File: config.mk
export PLATFORM = ihp-sg13g2
export DESIGN_NAME = alu_lockstep_sched
export DESIGN_NICKNAME = d
export VERILOG_FILES = /design/src/rtl/alu_lockstep_sched.sv
export SDC_FILE = /design/constraint.sdc
export NUM_CORES = 1
export LEC_CHECK = 0
export ABC_AREA = 1
export BUFFER_PORTS_ARGS = -buffer_cell sg13g2_buf_2
export CORE_UTILIZATION = 45
export DETAILED_ROUTE_END_ITERATION = 7
export PLACE_DENSITY = 0.69
export REMOVE_ABC_BUFFERS = 1
export SLEW_MARGIN = 20
export SYNTH_ARGS = -nofsm -noshare
export SYNTH_HDL_FRONTEND = slang
export SYNTH_SLANG_ARGS = --single-unit
File: constraint.sdc
create_clock -name wb_clk_i -period 1.7 [get_ports wb_clk_i]
set_input_delay 0.34 -clock wb_clk_i [delete_from_list [all_inputs] [get_ports wb_clk_i]]
set_output_delay 0.34 -clock wb_clk_i [all_outputs]
set_load 0.02 [all_outputs]
File: src/rtl/alu_lockstep_sched.sv
// Lockstep scheduler for the dual 4-bit ALU macro: Wishbone-programmed command FIFO,
// simultaneous issue to both ALUs, result/carry comparison, op and mismatch counting.
//
//  state    | meaning
//  ---------+----------------------------------------------------------
//  ST_IDLE  | nothing in flight; waits for enable with a queued command
//  ST_ISSUE | pops FIFO head onto the shared operand outputs
//  ST_WAIT  | counts down the ALU result latency
//  ST_CHECK | compares both ALUs, updates counters and mismatch snapshot
module alu_lockstep_sched #(
    parameter int FIFO_DEPTH = 4,
    parameter int ALU_LAT    = 2
) (
    input  logic        wb_clk_i,
    input  logic        wb_rst_i,
    input  logic        wbs_stb_i,
    input  logic        wbs_cyc_i,
    input  logic        wbs_we_i,
    input  logic [3:0]  wbs_sel_i,
    input  logic [31:0] wbs_adr_i,
    input  logic [31:0] wbs_dat_i,
    output logic        wbs_ack_o,
    output logic [31:0] wbs_dat_o,
    output logic [3:0]  alu_a,
    output logic [3:0]  alu_b,
    output logic [1:0]  alu_sel,
    input  logic [3:0]  alu_out1,
    input  logic [3:0]  alu_out2,
    input  logic        carry1,
    input  logic        carry2,
    output logic        irq
);
    localparam int AW = (FIFO_DEPTH > 1) ? $clog2(FIFO_DEPTH) : 1;
    localparam int CW = (ALU_LAT > 1) ? $clog2(ALU_LAT) : 1;
    localparam logic [CW-1:0] WAIT_LOAD = CW'(ALU_LAT - 1);
    localparam logic [AW:0]   FULL_CNT  = (AW+1)'(FIFO_DEPTH);

    typedef enum logic [1:0] {ST_IDLE, ST_ISSUE, ST_WAIT, ST_CHECK} state_t;
    state_t state, state_nxt;

    logic          ack_q;
    logic          enable, irq_en, overflow, mismatch;
    logic [7:0]    done_cnt;
    logic [15:0]   err_cnt;
    logic [9:0]    err_snap;
    logic [9:0]    fifo_mem [FIFO_DEPTH];
    logic [AW-1:0] wr_ptr, rd_ptr;
    logic [AW:0]   fifo_cnt;
    logic [CW-1:0] wait_cnt;

    logic [1:0] reg_sel;
    logic       ctrl_wr, cmd_wr, clear, empty, full, pop, push_ok, alu_diff;
    logic       unused_ok;

    assign reg_sel   = wbs_adr_i[3:2];
    assign ctrl_wr   = ack_q & wbs_we_i & (reg_sel == 2'd0);
    assign cmd_wr    = ack_q & wbs_we_i & (reg_sel == 2'd1);
    assign clear     = ctrl_wr & wbs_dat_i[2];
    assign empty     = (fifo_cnt == '0);
    assign full      = (fifo_cnt == FULL_CNT);
    // A push into a full FIFO still fits when the head leaves on the same edge.
    assign push_ok   = cmd_wr & (~full | pop);
    assign alu_diff  = (alu_out1 != alu_out2) | (carry1 != carry2);
    assign wbs_ack_o = ack_q;
    assign irq       = irq_en & mismatch;
    assign unused_ok = ^{wbs_sel_i, wbs_adr_i[31:4], wbs_adr_i[1:0], wbs_dat_i[31:10]};

    always_ff @(posedge wb_clk_i) begin
        if (wb_rst_i) state <= ST_IDLE;
        else          state <= state_nxt;
    end

    always_comb begin
        state_nxt = state;
        pop       = 1'b0;
        case (state)
            ST_IDLE:  if (enable && !empty) state_nxt = ST_ISSUE;
            ST_ISSUE: begin
                pop       = ~clear;
                state_nxt = ST_WAIT;
            end
            ST_WAIT:  if (wait_cnt <= CW'(1)) state_nxt = ST_CHECK;
            ST_CHECK: state_nxt = (enable && !empty) ? ST_ISSUE : ST_IDLE;
            default:  state_nxt = ST_IDLE;
        endcase
        if (clear) state_nxt = ST_IDLE;
    end

    always_ff @(posedge wb_clk_i) begin
        if (push_ok) fifo_mem[wr_ptr] <= wbs_dat_i[9:0];
    end

    always_ff @(posedge wb_clk_i) begin
        if (wb_rst_i) begin
            ack_q    <= 1'b0;
            enable   <= 1'b0;
            irq_en   <= 1'b0;
            overflow <= 1'b0;
            mismatch <= 1'b0;
            done_cnt <= '0;
            err_cnt  <= '0;
            err_snap <= '0;
            wr_ptr   <= '0;
            rd_ptr   <= '0;
            fifo_cnt <= '0;
            wait_cnt <= '0;
            alu_a    <= '0;
            alu_b    <= '0;
            alu_sel  <= '0;
        end else begin
            ack_q <= wbs_stb_i & wbs_cyc_i & ~ack_q;
            if (ctrl_wr) begin
                enable <= wbs_dat_i[0];
                irq_en <= wbs_dat_i[1];
            end
            if (push_ok) wr_ptr <= wr_ptr + AW'(1);
            if (cmd_wr && full && !pop) overflow <= 1'b1;
            if (pop) begin
                rd_ptr                  <= rd_ptr + AW'(1);
                {alu_sel, alu_b, alu_a} <= fifo_mem[rd_ptr];
            end
            if (push_ok && !pop)      fifo_cnt <= fifo_cnt + (AW+1)'(1);
            else if (pop && !push_ok) fifo_cnt <= fifo_cnt - (AW+1)'(1);
            if (state == ST_ISSUE)                   wait_cnt <= WAIT_LOAD;
            else if (state == ST_WAIT && wait_cnt != '0) wait_cnt <= wait_cnt - CW'(1);
            if (state == ST_CHECK) begin
                done_cnt <= done_cnt + 8'd1;
                if (alu_diff) begin
                    mismatch <= 1'b1;
                    if (err_cnt != 16'hFFFF) err_cnt <= err_cnt + 16'd1;
                    err_snap <= {carry2, carry1, alu_out2, alu_out1};
                end
            end
            // Clear overrides any same-edge CHECK update; operand outputs are left alone.
            if (clear) begin
                wr_ptr   <= '0;
                rd_ptr   <= '0;
                fifo_cnt <= '0;
                overflow <= 1'b0;
                mismatch <= 1'b0;
                done_cnt <= '0;
                err_cnt  <= '0;
                err_snap <= '0;
            end
        end
    end

    always_comb begin
        wbs_dat_o = '0;
        if (ack_q && !wbs_we_i) begin
            case (reg_sel)
                2'd0:    wbs_dat_o = {30'd0, irq_en, enable};
                2'd2:    wbs_dat_o = {16'd0, done_cnt, 3'd0, mismatch, overflow, full, empty,
                                      state != ST_IDLE};
                2'd3:    wbs_dat_o = {6'd0, err_snap, err_cnt};
                default: wbs_dat_o = '0;
            endcase
        end
    end
endmodule

==> results of run 1 <==
[how the worst max path moves through the flow]
stage	slack, ns	cells after the start	to	from
2_1_floorplan	-0.25	11	err_cnt[3]	err_cnt[0]
6_report	0.06	13	err_cnt[8]	err_cnt[1]
3_3_place_gp	0.11	12	fifo_mem[0][2]	wbs_adr_i[2]
3_5_place_dp	0.06	12	fifo_mem[3][6]	wbs_adr_i[2]
5_1_grt	-0.06	12	err_cnt[1]	err_cnt[1]
4_1_cts	0.12	12	err_cnt[1]	err_cnt[0]
[timing repair]
| action | 4_1_cts | 5_1_grt |
|---|---|---|
| setup buffers | 0 | 4 |
| resized for setup | 0 | 4 |
| setup endpoints to repair | 0 | 16 |
[critical path: stages, from the launching register on]
cell and delay (ns):
dfrbpq_1 0.19, nand2_2 0.08, nor3_2 0.12, nand4_1 0.19
nor3_2 0.18, nand3_1 0.15, nor3_2 0.13, nand3_1 0.10
buf_4 0.11, nand2_2 0.05, buf_2 0.10, nand2_1 0.05
nand2_1 0.04, nor2_2 0.04
[logic make-up (layout without fill, tap and decap cells)]
| family | count (synthesis) | count (layout) | synth area share (%) |
|---|---|---|---|
| AND/OR/NAND/NOR | 232 | 232 | 21.0 |
| buffers and inverters | 112 | 234 | 7.90 |
| XOR/XNOR | 12 | 12 | 1.93 |
| other | 2 | 104 | 0.160 |
| flip-flops | 98 | 98 | 53.1 |
| AO/OA/AOI/OAI | 150 | 150 | 15.9 |
[per-stage QoR]
stage	hold slack (ns)	utilization, %	TNS [ns]
2_1_floorplan	0.264	-	-3.72
3_3_place_gp	0.276	53.4	0
3_5_place_dp	0.282	53.4	0
4_1_cts	0.184	57.6	0
5_1_grt	0.183	57.8	-0.562
6_report	0.199	57.8	0
[cells in the mapped netlist]
library cell  instances  area (sq um)
a21oi_1              39           354
a21oi_2               9           131
a221oi_1              1          14.5
a22oi_1              14           152
buf_1                37           269
buf_4                 2          29.0
buf_8                 1          23.6
dfrbpq_1             98          4800
inv_1                71           386
inv_2                 1          7.26
nand2_1              76           552
nand2_2               8          87.1
nand2b_1              5          45.4
nand3_1              18           163
nand4_1               2          21.8
nor2_1               68           494
nor2_2                3          32.7
nor2b_1               5          45.4
nor2b_2               1          12.7
nor3_1               42           381
nor3_2                4          65.3
o21ai_1              87           789
tiehi                 1          7.26
tielo                 1          7.26
xnor2_1              11           160
xor2_1                1          14.5
[routing by layer]
metal   up-vias  part of all wire, %  global-route usage (%)
Metal4        0                  4.8                   0.188
Metal5        -                    0                       0
Metal3      123                   43                    11.4
Metal2     1923                   52                    18.5
Metal1     2382                    -                       -
[cell type report]
| type | instances | area (sq um) | share of cell area, % |
|---|---|---|---|
| inverters | 72 | 394 | 3.45 |
| tie cells | 104 | 755 | 6.62 |
| clock buffers | 17 | 749 | 6.57 |
| repair buffers | 131 | 1110 | 9.77 |
| flip-flops and latches | 98 | 4800 | 42.1 |
| multi-input cells | 394 | 3520 | 30.8 |
| clock inverters | 14 | 76.2 | 0.668 |
[flip-flops by register name, indices dropped and copies added, names as in the netlist]
signal and count:
alu_sel 2, err_cnt 16, wr_ptr 2, fifo_mem 40, err_snap 10, overflow 1, done_cnt 8, state 2
mismatch 1, enable 1, alu_b 4, irq_en 1, rd_ptr 2, wbs_ack_o 1, alu_a 4, fifo_cnt 3
[power breakdown]
part,total (mW),internal [mW],switching [mW]
registers,3.20,3.18,0.0142
clock network,2.13,1.43,0.701
logic,0.176,0.0600,0.116
total,5.51,4.68,0.832
==> summary.md, run 1 <==
| Metric | Value |
|---|---|
| Outcome | `finished, violations left` |
| Violations in the final reports | `fanout limit` |
| Critical path startpoint category | `flip-flop` |
| Ys Warns | `1` |
| Nets | `901` |
| Antenna Nets Post-Route | `0` |
| Share of cells above drive strength 1 | `14.5%` |
| Vias in the first global route | `4410` |
| Layout area overhead | `26.1%` |
| Final Hold Fails | `0` |
| DR WL/cell | `20.3 microns` |
| Largest net degree at the start of global routing | `17` |
| FF-to-FF End | `err_cnt[8]` |
| Worst hold endpoint | `wbs_ack_o` |
| Hold WC Path Type | `in -> reg` |
| Die H | `177 microns` |
| Number of diodes | `0` |
| Antenna violations before repair | `0` |
| Lkg Pwr | `578 nW` |
| Design area | `11400 sq um` |
| # setup viols final | `0` |
| Worst hold stages | `3` |
| Die width | `177 microns` |
| DRC | `0` |
| DRT iter0 DRCs | `185` |
| Fill cells | `1088` |
| Metal2 WL | `8860 microns` |
| Drt first pass iters | `4` |
| Post-Route WL | `16900 microns` |
| Initial core utilization | `45.8%` |
| Worst Path Required | `1.88 ns` |
| Setup WS pre-CTS | `0.0574 ns` |
| Vias/cell | `5.33` |
| Die Area | `31200 sq um` |
| CORE AREA | `19700 sq um` |
| Root Buffer Master | `buf_8` |
| PwrDens | `483 nW/um^2` |
| Crit path arrival time | `1.82 ns` |
| CP Class | `reg -> reg` |
| Max-fanout violation count | `1` |
| TritonCTS buffer count | `17` |
| Slew HR | `89.3%` |
| Crit Path Max Fanout | `6` |
| Synth cell types | `26` |
| Global-route wire length before repair | `26600 microns` |
| RSZ-0062 raised after global routing | `yes` |
| # hold bufs at CTS | `0` |
| R2R depth | `13` |
| Clock tree from TritonCTS | `built` |
| R2R Path Start | `err_cnt[1]` |
| Clock Sink Count | `98` |
| Post-Route Skew | `0.00879 ns` |
| Non-filler cells, final | `830` |
| IO Port Bufs | `64` |
| Post-Place Cell Area | `10500 sq um` |
| Gr ovfl total | `0` |
| Area of the mapped netlist | `9040 sq um` |
| Clock slew at reported path FFs | `0.03 ns` |
| Final period util | `96.3%` |
| Max_cap viols | `0` |
| Routed vias | `4428` |
| Critical Path End Type | `flip-flop` |
| Clock tree buffer depth | `2` |
| I/O pin cnt | `127` |
| Worst vdd ir | `11200 uV` |
| Slew @ Worst Pin | `0.269 ns` |
| Peak Freq | `0.611 GHz` |
| Final slew viol count | `0` |
| All-Layer GR Usage | `7.34%` |
| Rows | `37` |
| FF-to-FF setup slack | `0.06 ns` |
| CTS HTree Levels | `4` |
| Metal4 wire length | `804 microns` |
| HP Start | `wbs_stb_i` |
| Final Wtd Congestion | `0.528` |
| Cell count after synthesis | `606` |
| Most frequent cells in the layout | `dfrbpq_1, tiehi, o21ai_1` |
| Register area share after synthesis | `53.1%` |
| Minimum clock period | `1.64 ns` |
| Seq cells post-synth | `98` |
| TAP cells | `0` |
| WL Metal3 | `7220 microns` |
| Placed wire-length estimate | `13100 microns` |
| Post-route worst setup slack | `0.0622 ns` |
| Pwr Total | `5.51 mW` |
| Clock Latency Late Sink | `0.30 ns` |
| Synthesized area per cell | `14.9 sq um` |
| DP Cell Count | `795` |
Power figures use the tool's default switching activity.
==> run 2, diff against run 1 <==
--- a/config.mk
+++ b/config.mk
@@ -7,6 +7,7 @@
 export LEC_CHECK = 0
 export ABC_AREA = 1
 export BUFFER_PORTS_ARGS = -buffer_cell sg13g2_buf_2
+export CORE_MARGIN = 20
 export CORE_UTILIZATION = 45
 export DETAILED_ROUTE_END_ITERATION = 7
 export PLACE_DENSITY = 0.69
==> run 2 against run 1 <==
Effect of this change: highest routed layer unchanged; first-iteration DRC count rose by 10%; clock power barely moved; critical endpoint is now err_cnt[9]; routed wire length rose by 1.6%; setup slack improved by 0.041 ns; clock skew rose by 0.0048 ns; the run still ends with fanout limit unresolved; critical path depth rose by 1; final cell count fell by 0.24%; critical path type unchanged; non-clock buffer count fell by 2.
==> summary.md, run 2 (synthesized netlist as in run 1, its figures left out) <==
| Metric | Value |
|---|---|
| Lkg Pwr | `546 nW (was 578 nW)` |
| Top reg by flops | `fifo_mem (unchanged)` |
| Clock Sink Count | `98 (unchanged)` |
| Die Area | `33000 sq um (was 31200 sq um)` |
| Biggest regs | `fifo_mem: 40 flops, err_cnt: 16 flops, err_snap: 10 flops (unchanged)` |
| Critical path startpoint category | `flip-flop (unchanged)` |
| Max_cap viols | `0 (unchanged)` |
| Final period util | `93.9% (was 96.3%)` |
| Die H | `182 microns (was 177 microns)` |
| Slew HR | `91.4% (was 89.3%)` |
| Layout area overhead | `26.4% (was 26.1%)` |
| Post-Place Cell Area | `10600 sq um (was 10500 sq um)` |
| Max-fanout violation count | `1 (unchanged)` |
| DRC | `0 (unchanged)` |
| DR WL/cell | `20.7 microns (was 20.3 microns)` |
| # setup viols final | `0 (unchanged)` |
| Vias/cell | `5.30 (was 5.33)` |
| Antenna violations before repair | `0 (unchanged)` |
| Fill cells | `1059 (was 1088)` |
| PwrDens | `484 nW/um^2 (was 483 nW/um^2)` |
| Post-Route WL | `17200 microns (was 16900 microns)` |
| DRT iter0 DRCs | `204 (was 185)` |
| Vias in the first global route | `4539 (was 4410)` |
| Violations in the final reports | `fanout limit (unchanged)` |
| Most common cell after layout, fill and taps aside | `tiehi` |
| TritonCTS buffer count | `17 (unchanged)` |
| Global-route wire length before repair | `28000 microns (was 26600 microns)` |
| Clock slew at reported path FFs | `0.03 ns (about the same)` |
| Number of diodes | `0 (unchanged)` |
| Final Wtd Congestion | `0.519 (was 0.528)` |
| Final Hold Fails | `0 (unchanged)` |
| Minimum clock period | `1.60 ns (was 1.64 ns)` |
| CTS HTree Levels | `4 (unchanged)` |
| Most frequent cells in the layout | `tiehi, dfrbpq_1, o21ai_1 (was dfrbpq_1, tiehi, o21ai_1)` |
| Crit path arrival time | `1.77 ns (was 1.82 ns)` |
| All-Layer GR Usage | `7.22% (was 7.34%)` |
| Clock Latency Late Sink | `0.30 ns (about the same)` |
| Drt first pass iters | `5 (was 4)` |
| Gr ovfl total | `0 (unchanged)` |
| # hold bufs at CTS | `0 (unchanged)` |
| Max FFs per register | `40 (unchanged)` |
| Antenna Nets Post-Route | `0 (unchanged)` |
| Design area | `11400 sq um (about the same)` |
| Outcome | `finished, violations left (unchanged)` |
| Clock tree buffer depth | `2 (unchanged)` |
| Worst vdd ir | `7960 uV (was 11200 uV)` |
| Largest net degree at the start of global routing | `17 (unchanged)` |
| Worst Path Required | `1.88 ns (about the same)` |
| CP Class | `reg -> reg (unchanged)` |
| Hold WC Path Type | `in -> reg (unchanged)` |
| Critical Path End Type | `flip-flop (unchanged)` |
| Root Buffer Master | `buf_8 (unchanged)` |
| TAP cells | `0 (unchanged)` |
| IO Port Bufs | `64 (unchanged)` |
| Share of cells above drive strength 1 | `14.9% (was 14.5%)` |
| Placed wire-length estimate | `13400 microns (was 13100 microns)` |
| Crit Path Max Fanout | `6 (unchanged)` |
| Final slew viol count | `0 (unchanged)` |
| Pwr Total | `5.53 mW (was 5.51 mW)` |
| Routed vias | `4392 (was 4428)` |
| Post-Route Skew | `0.0136 ns (was 0.00879 ns)` |
| Die width | `182 microns (was 177 microns)` |
| Rows | `36 (was 37)` |
| Setup WS pre-CTS | `-0.0222 ns (was 0.0574 ns)` |
| Slew @ Worst Pin | `0.216 ns (was 0.269 ns)` |
| I/O pin cnt | `127 (unchanged)` |
| CORE AREA | `19300 sq um (was 19700 sq um)` |
| Nets | `899 (was 901)` |
| Clock tree from TritonCTS | `built (unchanged)` |
| Peak Freq | `0.626 GHz (was 0.611 GHz)` |
| Initial core utilization | `46.9% (was 45.8%)` |
| Post-route worst setup slack | `0.104 ns (was 0.0622 ns)` |
[run 2: worst max-delay path, stage by stage, from the launching register on]
cell and delay, ns:
dfrbpq_2 0.19, nand2_2 0.07, nor3_2 0.10, nand4_1 0.11, buf_2 0.12, nor3_2 0.15
nand3_1 0.15, nor3_2 0.12, nand3_1 0.09, buf_4 0.11, nand2_2 0.05, buf_8 0.09
nand2_1 0.05, nand2_1 0.05, nor2_2 0.03
[run 2: power breakdown]
part,internal [mW],switching (mW)
registers,3.18,0.0164
clock network,1.43,0.713
logic,0.0622,0.119
[run 2: layout make-up]
class | instances | area, sq um | area share (%)
clock buffer | 17 | 749 | 6.55
clock inverter | 14 | 76.2 | 0.667
inverter | 72 | 397 | 3.48
multi-input combinational | 394 | 3520 | 30.8
sequential | 98 | 4800 | 42.0
tie | 104 | 755 | 6.60
timing repair buffer | 129 | 1130 | 9.90
[run 2: timing repair]
item / CTS / global route
setup endpoints to repair: 0 / 16
resized for setup: 0 / 7
setup buffers: 0 / 5
hold endpoints to repair: 0 / 0
[run 2: stage by stage]
step	hold WS [ns]	util, %	TNS, ns	cells
detailed placement	0.278	54.8	-0.0222	792
global placement	0.275	54.8	0	792
finish	0.198	59.3	0	828
CTS	0.198	59.1	0	823
global route	0.171	59.3	-0.0187	828
floorplan	0.264	-	-3.72	668
[run 2: path summary, 6_finish.rpt]
check                   from    endpoint  slack (ns)  cells past startpoint
hold / removal     wbs_stb_i   wbs_ack_o        0.20                      3
hold reg to reg    rd_ptr[1]   rd_ptr[1]        0.29                      2
setup reg to reg  err_cnt[0]  err_cnt[9]        0.10                     14
setup / recovery  err_cnt[0]  err_cnt[9]        0.10                     14
[run 2: layer usage]
metal | vias to the layer above | part of all wire [%] | global-route usage [%] | wire [microns]
Metal4 | 0 | 3.1 | 0.189 | 539
Metal3 | 100 | 42 | 11.0 | 7280
Metal1 | 2379 | - | - | -
Metal5 | - | 0 | 0 | 0
Metal2 | 1913 | 54 | 18.6 | 9340
==> run 3, diff against run 2 <==
==> constraint.sdc (replaced) <==
create_clock -name wb_clk_i -period 1.52 [get_ports wb_clk_i]
set_input_delay 0.304 -clock wb_clk_i [delete_from_list [all_inputs] [get_ports wb_clk_i]]
set_output_delay 0.304 -clock wb_clk_i [all_outputs]
set_load 0.02 [all_outputs]
==> run 3 against run 2 <==
Effect of this change: the run ends with fanout limit, setup timing unresolved; sequential share of layout area down 0.73 points; die area unchanged; clock skew fell by 0.0076 ns; largest power group unchanged; clock power up 12%; via count rose by 0.75%; combinational power rose by 14%; maximum frequency rose by 4.7%; worst hold slack got worse by 0.023 ns; routed wire length rose by 2.3%; critical path type unchanged; largest cell class unchanged; critical path depth decreased by 1; utilization increased by 1.1 points; global-route usage barely moved.
==> summary.md, run 3 (synthesized netlist as in run 1, its figures left out) <==
| Metric | Value |
|---|---|
| Root Buffer Master | `buf_8 (unchanged)` |
| DRT iter0 DRCs | `199 (was 204)` |
| Slew @ Worst Pin | `0.229 ns (was 0.216 ns)` |
| Final slew viol count | `0 (unchanged)` |
| Switching Fraction | `15.3% (was 15.4%)` |
| Biggest regs | `fifo_mem: 40 flops, err_cnt: 16 flops, err_snap: 10 flops (unchanged)` |
| TritonCTS buffer count | `17 (unchanged)` |
| Layout area overhead | `28.6% (was 26.4%)` |
| IO Port Bufs | `64 (unchanged)` |
| Post-Route Skew | `0.00601 ns (was 0.0136 ns)` |
| Clock tree buffer depth | `2 (unchanged)` |
| Drt first pass iters | `4 (was 5)` |
| Metal4 wire length | `505 microns (was 539 microns)` |
| CTS HTree Levels | `4 (unchanged)` |
| Crit Path Max Fanout | `7 (was 6)` |
| Design area | `11600 sq um (was 11400 sq um)` |
| TAP cells | `0 (unchanged)` |
| Routed vias | `4425 (was 4392)` |
| DP Cell Count | `803 (was 792)` |
| Crit path arrival time | `1.71 ns (was 1.77 ns)` |
| DR WL/cell | `20.8 microns (was 20.7 microns)` |
| Rows | `36 (unchanged)` |
| Post-Place Cell Area | `10700 sq um (was 10600 sq um)` |
| Max FFs per register | `40 (unchanged)` |
| Setup WS pre-CTS | `-0.0712 ns (was -0.0222 ns)` |
| CORE AREA | `19300 sq um (unchanged)` |
| Antenna violations before repair | `0 (unchanged)` |
| Post-route worst setup slack | `-0.00488 ns (was 0.104 ns)` |
| Outcome | `finished, violations left (unchanged)` |
| PwrDens | `531 nW/um^2 (was 484 nW/um^2)` |
| RSZ-0062 raised after global routing | `yes` |
| Global-route wire length before repair | `27800 microns (was 28000 microns)` |
| Peak Freq | `0.656 GHz (was 0.626 GHz)` |
| Final Wtd Congestion | `0.517 (was 0.519)` |
| Comb pwr share | `3.4% (was 3.3%)` |
| Clock slew at reported path FFs | `0.03 ns (about the same)` |
| All-Layer GR Usage | `7.26% (was 7.22%)` |
| Vias in the first global route | `4459 (was 4539)` |
| Die Area | `33000 sq um (unchanged)` |
| Placed wire-length estimate | `13400 microns (about the same)` |
| Worst Path Required | `1.71 ns (was 1.88 ns)` |
| Clock Latency Late Sink | `0.30 ns (about the same)` |
| Clock tree from TritonCTS | `built (unchanged)` |
| Final Hold Fails | `0 (unchanged)` |
| Largest net degree at the start of global routing | `17 (unchanged)` |
| Gr ovfl total | `0 (unchanged)` |
| Non-filler cells, final | `843 (was 828)` |
| Max_cap viols | `0 (unchanged)` |
| Number of diodes | `0 (unchanged)` |
| Final period util | `100% (was 93.9%)` |
| Sequential Power Share | `57.9% (about the same)` |
| Critical path startpoint category | `flip-flop (unchanged)` |
| Max-fanout violation count | `1 (unchanged)` |
| Initial core utilization | `46.9% (unchanged)` |
| Top reg by flops | `fifo_mem (unchanged)` |
| NetSw | `0.948 mW (was 0.849 mW)` |
| Internal power | `5.24 mW (was 4.68 mW)` |
| Clock power share | `38.8% (about the same)` |
| Hold WC Path Type | `in -> reg (unchanged)` |
| Setup_tns | `-0.0110 ns (was 0 ns)` |
| Die H | `182 microns (unchanged)` |
| # setup viols final | `3 (was 0)` |
| Vias/cell | `5.25 (was 5.30)` |
| Critical Path End Type | `flip-flop (unchanged)` |
| Antenna Nets Post-Route | `0 (unchanged)` |
| I/O pin cnt | `127 (unchanged)` |
| DRC | `0 (unchanged)` |
| WL Metal3 | `7440 microns (was 7280 microns)` |
| Metal2 WL | `9610 microns (was 9340 microns)` |
| Nets | `914 (was 899)` |
| Violations in the final reports | `fanout limit, setup timing (was fanout limit)` |
| Pwr Total | `6.18 mW (was 5.53 mW)` |
| WHS | `0.175 ns (was 0.198 ns)` |
| Post-Route WL | `17600 microns (was 17200 microns)` |
| Minimum clock period | `1.52 ns (was 1.60 ns)` |
| Util after Layout | `60.4% (was 59.3%)` |
| Worst vdd ir | `11800 uV (was 7960 uV)` |
| Slew HR | `90.9% (was 91.4%)` |
| CP Class | `reg -> reg (unchanged)` |
| Share of cells above drive strength 1 | `17.3% (was 14.9%)` |
| Most frequent cells in the layout | `tiehi, dfrbpq_1, o21ai_1 (unchanged)` |
| Lkg Pwr | `534 nW (was 546 nW)` |
| Die width | `182 microns (unchanged)` |
| Most common cell after layout, fill and taps aside | `tiehi (unchanged)` |
| Clock Sink Count | `98 (unchanged)` |
run 3: cell types whose count changed in the layout (fill, tap and decap cells not counted), moves of 2 or more:
cell | previous run | this run
a21oi_2 | 9 | 11
nor2_1 | 68 | 64
buf_2 | 69 | 77
buf_1 | 54 | 58
buf_4 | 3 | 5
nor2_2 | 3 | 7
nand2_1 | 76 | 72
a21oi_1 | 39 | 37
nand2_2 | 8 | 12
run 3: layer usage:
metal | global-route usage [%] | part of all wire (%)
Metal5 | 0 | 0
Metal2 | 18.7 | 55
Metal4 | 0.122 | 2.9
Metal3 | 11.1 | 42
run 3: worst max-delay path, cell delays in order, from the launching register on:
cell	delay, ns
dfrbpq_2	0.19
nand2_2	0.06
nor3_2	0.10
nand4_1	0.17
nor3_2	0.16
nand3_1	0.15
nor3_2	0.10
nand3_1	0.11
buf_4	0.10
nand2_2	0.05
buf_8	0.09
nand2_1	0.05
nand2_1	0.05
nor2_2	0.03
run 3: power by group through the flow:
stage | combinational [mW] | clock (mW) | sequential [mW]
global placement | 0.195 | 0 | 3.61
finish | 0.208 | 2.40 | 3.58
CTS | 0.203 | 2.44 | 3.58
global route | 0.238 | 2.54 | 3.58
detailed placement | 0.200 | 0 | 3.61
floorplan | 0.122 | 0 | 3.61
run 3: final timing paths:
check	slack, ns	cells after the start	startpoint	endpoint
max	-0.005	13	err_cnt[1]	err_cnt[8]
min	0.17	3	wbs_stb_i	wbs_ack_o
max reg2reg	-0.005	13	err_cnt[1]	err_cnt[8]
min reg2reg	0.29	2	fifo_mem[1][9]	fifo_mem[1][9]
run 3: repair_timing:
| item | in CTS | in global routing |
|---|---|---|
| pin swaps | 6 | 9 |
| gates cloned | 0 | 0 |
| endpoints found under the setup margin | 20 | 24 |
| setup buffers | 8 | 1 |
| resized for setup | 11 | 12 |
| hold buffers | 0 | 0 |
run 3: final cells by class:
type	instances	area (sq um)
tie	104	755
timing repair buffer	144	1290
inverter	72	399
sequential	98	4800
multi-input combinational	394	3570
fill	1044	7630
clock inverter	14	76.2
clock buffer	17	749
